<file path="config.mk">
export PLATFORM = asap7
export DESIGN_NAME = regfile_dump_flat
export DESIGN_NICKNAME = d
export VERILOG_FILES = /design/src/rtl/regfile_dump_if.sv /design/src/rtl/regfile_dump.sv /design/src/flat_wrapper.sv
export SDC_FILE = /design/constraint.sdc
export NUM_CORES = 1
export LEC_CHECK = 0
export ABC_CLOCK_PERIOD_IN_PS = 395
export BUFFER_PORTS_ARGS = -buffer_cell BUFx2_ASAP7_75t_R
export CAP_MARGIN = 25
export CORE_ASPECT_RATIO = 0.5
export CORE_MARGIN = 1
export CORE_UTILIZATION = 45
export CORNER = WC
export DETAILED_ROUTE_END_ITERATION = 6
export PLACE_DENSITY = 0.73
export SLEW_MARGIN = 20
export SYNTH_ARGS = -nofsm -noshare
export SYNTH_HDL_FRONTEND = slang
export SYNTH_SLANG_ARGS = --single-unit
export TNS_END_PERCENT = 20
</file>
<file path="constraint.sdc">
# times in ps, capacitances in fF
create_clock -name clk -period 395 [get_ports clk]
set_clock_uncertainty 10 [all_clocks]
set_input_delay 19.75 -clock clk [delete_from_list [all_inputs] [get_ports clk]]
set_output_delay 19.75 -clock clk [all_outputs]
set_load 0.5 [all_outputs]
</file>
<file path="src/rtl/regfile_dump_if.sv">
// Bus bundle for regfile_dump: start request, regfile read port, word stream and status.
// Parameters mirror the sequencer: k = word width, AW = register-number width.
interface regfile_dump_if #(
    parameter int k  = 16,
    parameter int AW = 3
);
    logic          start;
    logic [AW-1:0] start_num;
    logic [AW-1:0] len_m1;
    logic [AW-1:0] readnum;
    logic [k-1:0]  rf_data;
    logic [k-1:0]  out_data;
    logic [AW-1:0] out_num;
    logic          out_valid;
    logic          out_ready;
    logic          busy;
    logic          done;
    logic [k-1:0]  csum;

    modport master (
        output start, start_num, len_m1, rf_data, out_ready,
        input  readnum, out_data, out_num, out_valid, busy, done, csum
    );

    modport slave (
        input  start, start_num, len_m1, rf_data, out_ready,
        output readnum, out_data, out_num, out_valid, busy, done, csum
    );
endinterface

</file>
<file path="src/rtl/regfile_dump.sv">
// Read-side sequencer that walks a wrapping range of register numbers and streams each word.
// Optional running checksum enabled by defining REGFILE_DUMP_CSUM_EN.
module regfile_dump #(
    parameter int k    = 16,
    parameter int NREG = 8,
    parameter int AW   = 3
) (
    input logic           clk,
    input logic           reset,
    regfile_dump_if.slave bus
);
    typedef enum logic [1:0] {
        S_IDLE  = 2'd0,
        S_FETCH = 2'd1,
        S_SEND  = 2'd2,
        S_DONE  = 2'd3
    } state_t;

    localparam logic [AW-1:0] LAST_IDX = AW'(NREG - 1);

    state_t        state_r;
    logic [AW-1:0] idx_r;
    logic [AW-1:0] remaining_r;
    logic [AW-1:0] out_num_r;
    logic [k-1:0]  out_data_r;
    logic          out_valid_r;
    logic          busy_r;
    logic          done_r;
    logic          handshake_s;

    assign handshake_s = out_valid_r & bus.out_ready;

    // Sequencer FSM; idx_r doubles as the regfile read address so readnum moves only on capture/accept.
    always_ff @(posedge clk) begin
        if (reset) begin
            state_r     <= S_IDLE;
            idx_r       <= {AW{1'b0}};
            remaining_r <= {AW{1'b0}};
            out_num_r   <= {AW{1'b0}};
            out_data_r  <= {k{1'b0}};
            out_valid_r <= 1'b0;
            busy_r      <= 1'b0;
            done_r      <= 1'b0;
        end else begin
            case (state_r)
                S_IDLE: begin
                    done_r <= 1'b0;
                    if (bus.start) begin
                        idx_r       <= bus.start_num;
                        remaining_r <= bus.len_m1;
                        busy_r      <= 1'b1;
                        state_r     <= S_FETCH;
                    end else begin
                        busy_r      <= 1'b0;
                    end
                end
                S_FETCH: begin
                    out_data_r  <= bus.rf_data;
                    out_num_r   <= idx_r;
                    out_valid_r <= 1'b1;
                    state_r     <= S_SEND;
                end
                S_SEND: begin
                    if (handshake_s) begin
                        out_valid_r <= 1'b0;
                        if (remaining_r == {AW{1'b0}}) begin
                            done_r  <= 1'b1;
                            state_r <= S_DONE;
                        end else begin
                            // Explicit wrap keeps the walk modulo NREG independent of AW.
                            idx_r       <= (idx_r == LAST_IDX) ? {AW{1'b0}} : idx_r + AW'(1);
                            remaining_r <= remaining_r - AW'(1);
                            state_r     <= S_FETCH;
                        end
                    end else begin
                        out_valid_r <= 1'b1;
                    end
                end
                S_DONE: begin
                    done_r  <= 1'b0;
                    busy_r  <= 1'b0;
                    state_r <= S_IDLE;
                end
                default: begin
                    out_valid_r <= 1'b0;
                    busy_r      <= 1'b0;
                    done_r      <= 1'b0;
                    state_r     <= S_IDLE;
                end
            endcase
        end
    end

`ifdef REGFILE_DUMP_CSUM_EN
    logic [k-1:0] csum_r;

    // Running checksum: cleared on an accepted start, accumulates each accepted word.
    always_ff @(posedge clk) begin
        if (reset) begin
            csum_r <= {k{1'b0}};
        end else if ((state_r == S_IDLE) && bus.start) begin
            csum_r <= {k{1'b0}};
        end else if ((state_r == S_SEND) && handshake_s) begin
            csum_r <= csum_r + out_data_r;
        end else begin
            csum_r <= csum_r;
        end
    end

    assign bus.csum = csum_r;
`else
    assign bus.csum = {k{1'b0}};
`endif

    assign bus.readnum   = idx_r;
    assign bus.out_data  = out_data_r;
    assign bus.out_num   = out_num_r;
    assign bus.out_valid = out_valid_r;
    assign bus.busy      = busy_r;
    assign bus.done      = done_r;
endmodule

</file>
<file path="src/flat_wrapper.sv">
// flat-port wrapper written by rule: the top's interface ports become plain ports
module regfile_dump_flat 
#(
    parameter int k    = 16,
    parameter int NREG = 8,
    parameter int AW   = 3
)
  (clk, reset, bus_start, bus_start_num, bus_len_m1, bus_rf_data, bus_out_ready, bus_readnum, bus_out_data, bus_out_num, bus_out_valid, bus_busy, bus_done, bus_csum);
  regfile_dump_if #(.k(k), .AW(AW)) bus_i ();
  input logic clk;
  input logic reset;
  input wire logic [$bits(bus_i.start)-1:0] bus_start;
  input wire logic [$bits(bus_i.start_num)-1:0] bus_start_num;
  input wire logic [$bits(bus_i.len_m1)-1:0] bus_len_m1;
  input wire logic [$bits(bus_i.rf_data)-1:0] bus_rf_data;
  input wire logic [$bits(bus_i.out_ready)-1:0] bus_out_ready;
  output wire logic [$bits(bus_i.readnum)-1:0] bus_readnum;
  output wire logic [$bits(bus_i.out_data)-1:0] bus_out_data;
  output wire logic [$bits(bus_i.out_num)-1:0] bus_out_num;
  output wire logic [$bits(bus_i.out_valid)-1:0] bus_out_valid;
  output wire logic [$bits(bus_i.busy)-1:0] bus_busy;
  output wire logic [$bits(bus_i.done)-1:0] bus_done;
  output wire logic [$bits(bus_i.csum)-1:0] bus_csum;
  assign bus_i.start = bus_start;
  assign bus_i.start_num = bus_start_num;
  assign bus_i.len_m1 = bus_len_m1;
  assign bus_i.rf_data = bus_rf_data;
  assign bus_i.out_ready = bus_out_ready;
  assign bus_readnum = bus_i.readnum;
  assign bus_out_data = bus_i.out_data;
  assign bus_out_num = bus_i.out_num;
  assign bus_out_valid = bus_i.out_valid;
  assign bus_busy = bus_i.busy;
  assign bus_done = bus_i.done;
  assign bus_csum = bus_i.csum;
  regfile_dump #(.k(k), .NREG(NREG), .AW(AW)) u_core (.clk(clk), .reset(reset), .bus(bus_i));
endmodule
</file>
### Word-level counts from Yosys, hierarchy flattened

Cells that the tools add are included.

* bitwise gates (word level): 1
* equality and inequality tests: 8
* $add $sub $neg: 2
* muxes and demuxes: 20
* reductions and logical operators: 10

Operator list (number)
* 3-bit 2-to-1 mux: 7
* 3-bit one-hot mux with 2 select lines: 2
* 2-bit one-hot mux with 4 select lines: 1
* 2-bit nonzero test: 4
* 2-bit 2-to-1 mux: 3
* 1-bit one-hot mux with 2 select lines: 3
* 2-bit equality test, second input constant: 2
* 1-bit 2-to-1 mux: 4
* 2-bit by 1-bit != test with 1-bit output, second input constant: 2
* 2-bit != test, second input constant: 2
* 4-bit AND reduction: 1
* 3-bit by 1-bit adder with 3-bit output, second input constant: 1
* 3-bit equality test, second input constant: 1
* 3-bit logical NOT: 1
* 3-bit AND reduction: 1
* 3-bit by 1-bit subtractor with 3-bit output, second input constant: 1
* 2-bit by 1-bit equality test with 1-bit output, second input constant: 1
* 2-bit logical NOT: 1
* 2-bit AND reduction: 1
* 2-bit OR reduction: 1
* 1-bit AND: 1

* logic and storage cells: 49
* register bits after elaboration: 30

### Logic depth before layout (Yosys ltp)

Gate-level depths: netlist of the first run.

* depth in word-level cells: 5
* mapped depth: 5

### Worst setup path after synthesis of the first run

Ideal clock, no wire load.

* path type: register to register
* from: register u_core.state_r[1]
* to: register u_core.out_data_r[10], in the netlist u_core.bus.out_data[10]
* clock period less this slack: 318.3 ps
* required time: 357.7 ps
* data arrival time: 281.0 ps
* path slack: 76.7 ps
* setup time: 27.3 ps
* cell stages (with the launch flop): 6
* path buffers: 3
* cells stage by stage: DFFHQNx1 > BUFx6f > NAND2x1 > BUFx3 > OA211x2 > BUFx3

* longest elaborated chain between the ends: 1

Ends and longest elaborated chain
* start, declared: RTL line regfile_dump.sv:21 `state_t state_r;`
* start signal, assigned: RTL line regfile_dump.sv:36 `state_r <= S_IDLE;`
* start signal, assigned: RTL line regfile_dump.sv:52 `state_r <= S_FETCH;`
* start signal, assigned: RTL line regfile_dump.sv:61 `state_r <= S_SEND;`
* 2-bit by 1-bit equality test with 1-bit output: RTL line regfile_dump.sv:45 `case (state_r)`
* end signal, assigned: RTL line regfile_dump.sv:40 `out_data_r <= {k{1'b0}};`
* end signal, assigned: RTL line regfile_dump.sv:58 `out_data_r <= bus.rf_data;`
* end, declared: RTL line regfile_dump.sv:25 `logic [k-1:0] out_data_r;`

Every way passes these cells.
A chain may end at the register's enable or synchronous reset.

### Worst setup path after layout of the first run

* from: register u_core.state_r[0]
* to: register u_core.idx_r[0], in the netlist u_core.bus.readnum[0]

* longest elaborated chain between the ends: 3

Ends and longest elaborated chain
* 2-bit equality test / 2-bit logical NOT (equally long branches): RTL line regfile_dump.sv:45
* 2-bit != test (no source line) (tied with other cells)
* 4-bit AND reduction (no source line)
* end signal, assigned: RTL line regfile_dump.sv:37 `idx_r <= {AW{1'b0}};`
* end signal, assigned: RTL line regfile_dump.sv:49 `idx_r <= bus.start_num;`
* end signal, assigned: RTL line regfile_dump.sv:71 `idx_r <= (idx_r == LAST_IDX) ? {AW{1'b0}} : idx_r + AW'(1);`
* end, declared: RTL line regfile_dump.sv:22 `logic [AW-1:0] idx_r;`

Several ways; a longest one is shown, not always the timed one.

==> summary.md, run 1 <==
| Metric | Value |
|---|---|
| Hold Crit Class | `input pin to register` |
| CTS clock-pin slew for the worst setup and hold paths | `42 ps` |
| FP Rows | `18` |
| 1st-iter DRT viols | `42` |
| Crit path launch type | `register` |
| Routability-driven placement congestion ratio | `0.5150` |
| Adder-cell share of the synthesized area | `0%` |
| Post-synthesis xor/xnor area fraction | `0.6619%` |
| Syn_area_per_cell | `0.1218 sq um` |
| Register area share after synthesis | `36.10%` |
| Share of post-route cells with drive strength above 1 | `48.46%` |
| Max Clock Freq | `2729 MHz` |
| 1st-pass router iterations | `2` |
| Clock root buffer | `BUFx2` |
| Worst r2r src | `u_core.state_r[0]$_SDFFE_PP0P_` |
| Netlist Area Pre-Place | `24.23 sq um` |
| Worst Tran Pin Value | `185.3 ps` |
| Worst vdd ir | `2654 uV` |
| Htree depth | `2` |
| Clock latency on the worst-skew pair | `73 ps` |
| Status | `complete, no violations` |
| Layout Nets | `287` |
| Cts bufs inserted | `5` |
| ANT nets after route | `0` |
| P_leak | `340.1 nW` |
| Slew HR | `42.08%` |
| Die W | `12.38 um` |
| Final Non-Filler Cells | `296` |
| Area growth, synth to finish | `19.49%` |
| Largest net degree at the start of global routing | `25` |
| Setup violators final | `0` |
| Worst Path Max Fanout | `11` |
| Hpwl dp | `345.3 um` |
| Hold_ws | `4.352 ps` |
| Cells after synthesis | `199` |
| Total GRT Usage | `6.790%` |
| Setup TNS | `0 ps` |
| Compound-Gate Fraction of Synth Area | `32.31%` |
| Area leader, netlist | `DFFHQNx1` |
| Die Ht | `7.189 um` |
| Post-route DRC | `0` |
| Core ar. | `50.13 sq um` |
| Via Count | `1841` |
| Reg2reg end | `u_core.bus.readnum[0]$_SDFFE_PP0P_` |
| Die area | `88.98 sq um` |
| Wl on M2 | `186 um` |
| Post-synthesis simple-gate area fraction | `8.604%` |
| Syn. warnings | `1` |
| FF+latch count, synth | `30` |
| Most frequent cells in the layout | `BUFx2, INVx1, DFFHQNx1` |
| Drt total wl | `474 um` |
| Hold EP | `u_core.remaining_r[0]$_SDFFE_PP0P_` |
| Crit path launch | `u_core.state_r[0]$_SDFFE_PP0P_` |
| Unique masters post-synth | `28` |
| Pins Over Slew Limit | `0` |
| Drt wl/cell | `1.601 um` |
| Final Hold Vio Count | `0` |
| Vias in the first global route | `1862` |
| PortBufs | `50` |
| Clk sinks | `30` |
| Arr. time, crit path | `428 ps` |
| Hold Path Cell Cnt | `4` |
| Total global routing overflow | `0` |
| DR WL M3 | `196 um` |
| Unrepaired setup endpoints after global routing | `no` |
| Min-delay src | `bus_len_m1[0]` |
| # IOs | `67` |
| Fraction of synthesized cell area taken by the top area cell type | `36.10%` |
| Most common cell after layout, fill and taps aside | `BUFx2` |
| Power Density | `5788 nW/um^2` |
| M4 WL | `63 um` |
| Clk buf depth | `2` |
| Largest family of logic cells by synthesized area | `compound AO/OA/AOI/OAI gates` |
| Total placed cells including tap cells | `259` |
| Final Cycle Share | `92.76%` |
| Worst path required time | `457 ps` |
| Crit path kind | `register to register` |
| R2R cell count | `5` |
| Via density | `6.220` |
| First-pass GRT wire length | `774 um` |
| Crit. End Element | `register` |
| CTS tree | `built` |
| Starting density of the core | `48.34%` |
| Max cap viols | `0` |
| Worst R2R Setup Slack | `29 ps` |
| ANT cells | `0` |
| Synth area leaders | `DFFHQNx1, OA211x2, AO21x1` |
| Final min period | `366.4 ps` |
[power breakdown]
| group | switching [W] | internal [W] | total [W] |
|---|---|---|---|
| clock network | 0.0000220 | 0.0000137 | 0.0000357 |
| logic | 0.0000215 | 0.0000268 | 0.0000486 |
| registers | 0.00000373 | 0.0000796 | 0.0000834 |
[area by class of cell]
type                       instances  area [sq um]
fill                             301         21.17
tie                               16        0.6998
sequential                        30         8.748
tap                               36         1.050
inverter                          33         1.487
timing repair buffer              86         6.415
multi-input combinational         89         10.07
clock buffer                       6        0.4811
[per-stage QoR]
step	power [W]	utilization (%)	worst slack [ps]	instance area, sq um
5_1_grt	0.0001738	57.77	16.55	28.96
6_report	0.0001676	57.77	28.58	28.96
4_1_cts	0.0001677	57.30	7.795	28.72
3_3_place_gp	0.0001296	52.27	51.16	26.20
3_5_place_dp	0.0001303	52.27	38.13	26.20
2_1_floorplan	0.0001258	-	76.73	24.89
[synthesized netlist by cell type]
library cell  instances
TIELOx1               1
BUFx6f                2
OR5x1                 1
OR4x1                 1
AO21x1               23
OR3x1                 3
AOI221x1              4
INVx2                 1
AO31x2                3
NAND2x1               6
BUFx2                20
AND3x1                4
AO221x1               2
NOR2x1                2
XNOR2x2               1
OA31x2                1
BUFx4f                1
AND4x1                2
INVx1                31
OA21x2                2
AOI21x1               7
INVx3                 1
AOI211x1              1
OAI22x1               1
DFFHQNx1             30
OA211x2              21
AND2x2                4
BUFx3                23
[what timing repair did]
item                                    in CTS  in global routing
resized for setup                            0                  0
setup buffers                                0                  1
endpoints found under the hold margin       26                  2
endpoints found under the setup margin       0                  2
hold buffers                                28                  2
[metal layers]
metal,global-route usage [%],part of all wire [%],vias up
M7,0,0,-
M6,0,0,0
M5,3.348,5.9,0
M4,4.027,13,35
M3,12.03,41,120
M2,14.18,39,944
M1,-,-,742
[flip-flops by register name (all words and copies together), names as in the netlist]
signal and cells:
u_core.bus.busy 1, u_core.bus.done 1, u_core.bus.out_data 16, u_core.bus.out_num 3
u_core.bus.out_valid 1, u_core.bus.readnum 3, u_core.remaining_r 3, u_core.state_r 2
[worst max path at each step]
stage | end | slack [ps] | cells after the start
6_report | u_core.bus.readnum[0]$_SDFFE_PP0P_ | 29 | 5
4_1_cts | u_core.bus.readnum[1]$_SDFFE_PP0P_ | 8 | 6
3_3_place_gp | u_core.remaining_r[0]$_SDFFE_PP0P_ | 51 | 5
5_1_grt | u_core.bus.readnum[0]$_SDFFE_PP0P_ | 17 | 5
3_5_place_dp | u_core.remaining_r[0]$_SDFFE_PP0P_ | 38 | 5
2_1_floorplan | u_core.bus.out_data[10]$_SDFFE_PP0P_ | 77 | 5
[cell families (layout without fill, tap and decap cells)]
kind of cell    after synthesis  count (layout)
other cells                   1              16
buf+inv                      79             125
compound gates               65              65
simple gates                 23              23
flops                        30              30
xor+xnor                      1               1
[critical path, stage by stage, from the launching register on]
cell and delay, ps:
DFFHQNx1 93, BUFx2 59, NAND2x1 73, AO221x1 64, AOI221x1 25, BUFx2 39
Power figures use the tool's default switching activity.
==> run 2, diff against run 1 <==
--- a/config.mk
+++ b/config.mk
@@ -5,6 +5,7 @@
 export SDC_FILE = /design/constraint.sdc
 export NUM_CORES = 1
 export LEC_CHECK = 0
+export ABC_AREA = 1
 export ABC_CLOCK_PERIOD_IN_PS = 395
 export BUFFER_PORTS_ARGS = -buffer_cell BUFx2_ASAP7_75t_R
 export CAP_MARGIN = 25
==> constraint.sdc (replaced) <==
# times in ps, capacitances in fF
create_clock -name clk -period 395 [get_ports clk]
set_clock_uncertainty 10 [all_clocks]
set_input_delay 19.75 -clock clk [delete_from_list [all_inputs] [get_ports clk]]
set_output_delay 19.75 -clock clk [all_outputs]
set_load 5 [all_outputs]
==> summary.md, run 2 <==
| Metric | Value |
|---|---|
| Largest net degree at the start of global routing | `39` |
| Final Cycle Share | `93.91%` |
| Area leader, netlist | `DFFHQNx1` |
| Cts bufs inserted | `5` |
| 1st-pass router iterations | `2` |
| Final min period | `370.9 ps` |
| Total global routing overflow | `0` |
| Max FFs per register | `16` |
| Post-route DRC | `0` |
| Final design utilization | `56.20%` |
| Comb power frac | `54.2%` |
| DR WL M3 | `208 um` |
| Max Used Layer | `M5` |
| PortBufs | `50` |
| Net Sw Frac | `43.50%` |
| Arr. time, crit path | `415 ps` |
| Area growth, synth to finish | `22.17%` |
| Most frequent cells after synthesis | `BUFx2, INVx1, NAND2x1` |
| Routability-driven placement congestion ratio | `0.4899` |
| Hold_ws | `4.598 ps` |
| FP Rows | `19` |
| Clock share of power | `11.5%` |
| Hold-fix buffers at CTS | `25` |
| Clock latency on the worst-skew pair | `75 ps` |
| FF+latch count, synth | `30` |
| Worst Path Max Fanout | `7` |
| Crit path launch type | `register` |
| Unrepaired setup endpoints after global routing | `no` |
| Most numerous cell in the Yosys netlist | `BUFx2` |
| Register area share after synthesis | `35.76%` |
| Placed Area | `26.43 sq um` |
| First-pass GRT wire length | `718 um` |
| Sequential share of power | `34.3%` |
| ANT cells | `0` |
| ANT nets after route | `0` |
| Fill cells | `278` |
| Unique masters post-synth | `26` |
| Setup violators final | `0` |
| Syn. warnings | `1` |
| Die W | `12.43 um` |
| Drt wl/cell | `1.369 um` |
| Drt total wl | `430 um` |
| Total GRT Usage | `6.161%` |
| Max Clock Freq | `2696 MHz` |
| Internal | `0.0002356 W` |
| Worst Tran Pin Value | `192.5 ps` |
| Post-CTS Setup Inserts | `0` |
| Wl on M2 | `150 um` |
| 1st-iter DRT viols | `19` |
| Post_cts resized | `0` |
| # IOs | `67` |
| Core ar. | `53.19 sq um` |
| Power Density | `13970 nW/um^2` |
| Via density | `5.484` |
| Clock root buffer | `BUFx2` |
| P_leak | `351.7 nW` |
| Synth Flop Type | `DFFHQNx1` |
| Crit path kind | `register to register` |
| Max cap viols | `0` |
| Most frequent cells in the layout | `BUFx2, INVx1, NAND2x1` |
| Die area | `89.65 sq um` |
| Clk buf depth | `2` |
| Post-synthesis async set-or-reset flop share | `0%` |
| CTS tree | `built` |
| Design area | `29.89 sq um` |
| Hold Path Cell Cnt | `3` |
| Syn_area_per_cell | `0.1182 sq um` |
| Total placed cells including tap cells | `269` |
| Slew HR | `39.84%` |
| Htree depth | `2` |
| Vias in the first global route | `1809` |
| R2R cell count | `6` |
| Via Count | `1722` |
| Worst vdd ir | `5661 uV` |
| Most common cell after layout, fill and taps aside | `BUFx2` |
| CP cell instances | `INVx3, NOR2x2, NAND2x1, NAND3x1, OAI21x1, AOI21x1` |
| Clk sinks | `30` |
| Cells after synthesis | `207` |
| Die Ht | `7.214 um` |
| Crit. End Element | `register` |
| Worst path required time | `439 ps` |
| Critical path's largest stage delay | `126 ps` |
| Status | `complete, no violations` |
| Slowest CP cell | `DFFHQNx1` |
| Netlist Area Pre-Place | `24.47 sq um` |
| Layout Nets | `301` |
| Pins Over Slew Limit | `0` |
| Final Hold Vio Count | `0` |
| M4 WL | `42 um` |
| Fraction of synthesized cell area taken by the top area cell type | `35.76%` |
| Hold Crit Class | `input pin to register` |
| Starting density of the core | `46.00%` |
| CTS clock-pin slew for the worst setup and hold paths | `46 ps` |
| Synth area leaders | `DFFHQNx1, NAND2x1, BUFx2` |
| Setup TNS | `0 ps` |
| Final Non-Filler Cells | `314` |
| Hpwl dp | `308.7 um` |
| Worst R2R Setup Slack | `24 ps` |
| Share of post-route cells with drive strength above 1 | `48.55%` |
| Net Sw Power | `0.0001817 W` |
==> run 2: cell families (layout without fill, tap and decap cells) <==
group	after synthesis	in the layout	synth area share [%]
other	1	16	0.1788
XOR/XNOR	3	3	1.967
flip-flops	30	30	35.76
buffers and inverters	79	133	21.87
AO/OA/AOI/OAI	42	42	19.31
adder cells (fa/ha/maj)	1	1	0.5364
AND/OR/NAND/NOR	51	51	20.38
==> run 2: metrics by stage <==
step	setup slack [ps]	power, W
CTS	22.79	0.0004181
finish	24.06	0.0004177
floorplan	55.01	0.0003577
detailed placement	27.98	0.0003685
global placement	33.54	0.0003660
global route	7.708	0.0004336
==> run 2: critical path: cells and delay by family, from the launching register on <==
family / cells / cell delay (ps)
and+or+nand+nor: 3 / 132
DFF: 1 / 126
buffers and inverters: 1 / 30
AOI/OAI and AO/OA: 2 / 53
==> run 2: layout make-up <==
cell class	instances	area [sq um]	area share, %
Inverter	35	1.618	5.415
Sequential cell	30	8.748	29.27
Tap cell	38	1.108	3.707
Tie cell	16	0.6998	2.341
Timing Repair Buffer	90	6.634	22.20
Multi-Input combinational cell	97	10.32	34.54
Clock buffer	8	0.7582	2.537
==> run 2: path summary, 6_finish.rpt <==
kind / start / end
worst min-delay path: bus_rf_data[14] / u_core.bus.out_data[14]$_SDFFE_PP0P_
worst max register to register: u_core.state_r[0]$_SDFFE_PP0P_ / u_core.remaining_r[1]$_SDFFE_PP0P_
worst max-delay path: u_core.state_r[0]$_SDFFE_PP0P_ / u_core.remaining_r[1]$_SDFFE_PP0P_
worst min register to register: u_core.bus.done$_SDFFE_PP0P_ / u_core.bus.done$_SDFFE_PP0P_
==> run 2: layer usage <==
| layer | global-route usage [%] | up-vias |
|---|---|---|
| M5 | 3.207 | 0 |
| M3 | 12.36 | 88 |
| M4 | 2.988 | 46 |
| M1 | - | 725 |
| M7 | 0 | - |
| M2 | 11.80 | 863 |
| M6 | 0 | 0 |
==> run 2: power groups by stage <==
stage          registers, W  logic [W]  clock network [W]
2_1_floorplan      0.000141   0.000217                  0
3_3_place_gp       0.000146   0.000220                  0
3_5_place_dp       0.000147   0.000222                  0
4_1_cts            0.000143   0.000226          0.0000484
5_1_grt            0.000145   0.000237          0.0000511
6_report           0.000143   0.000226          0.0000480
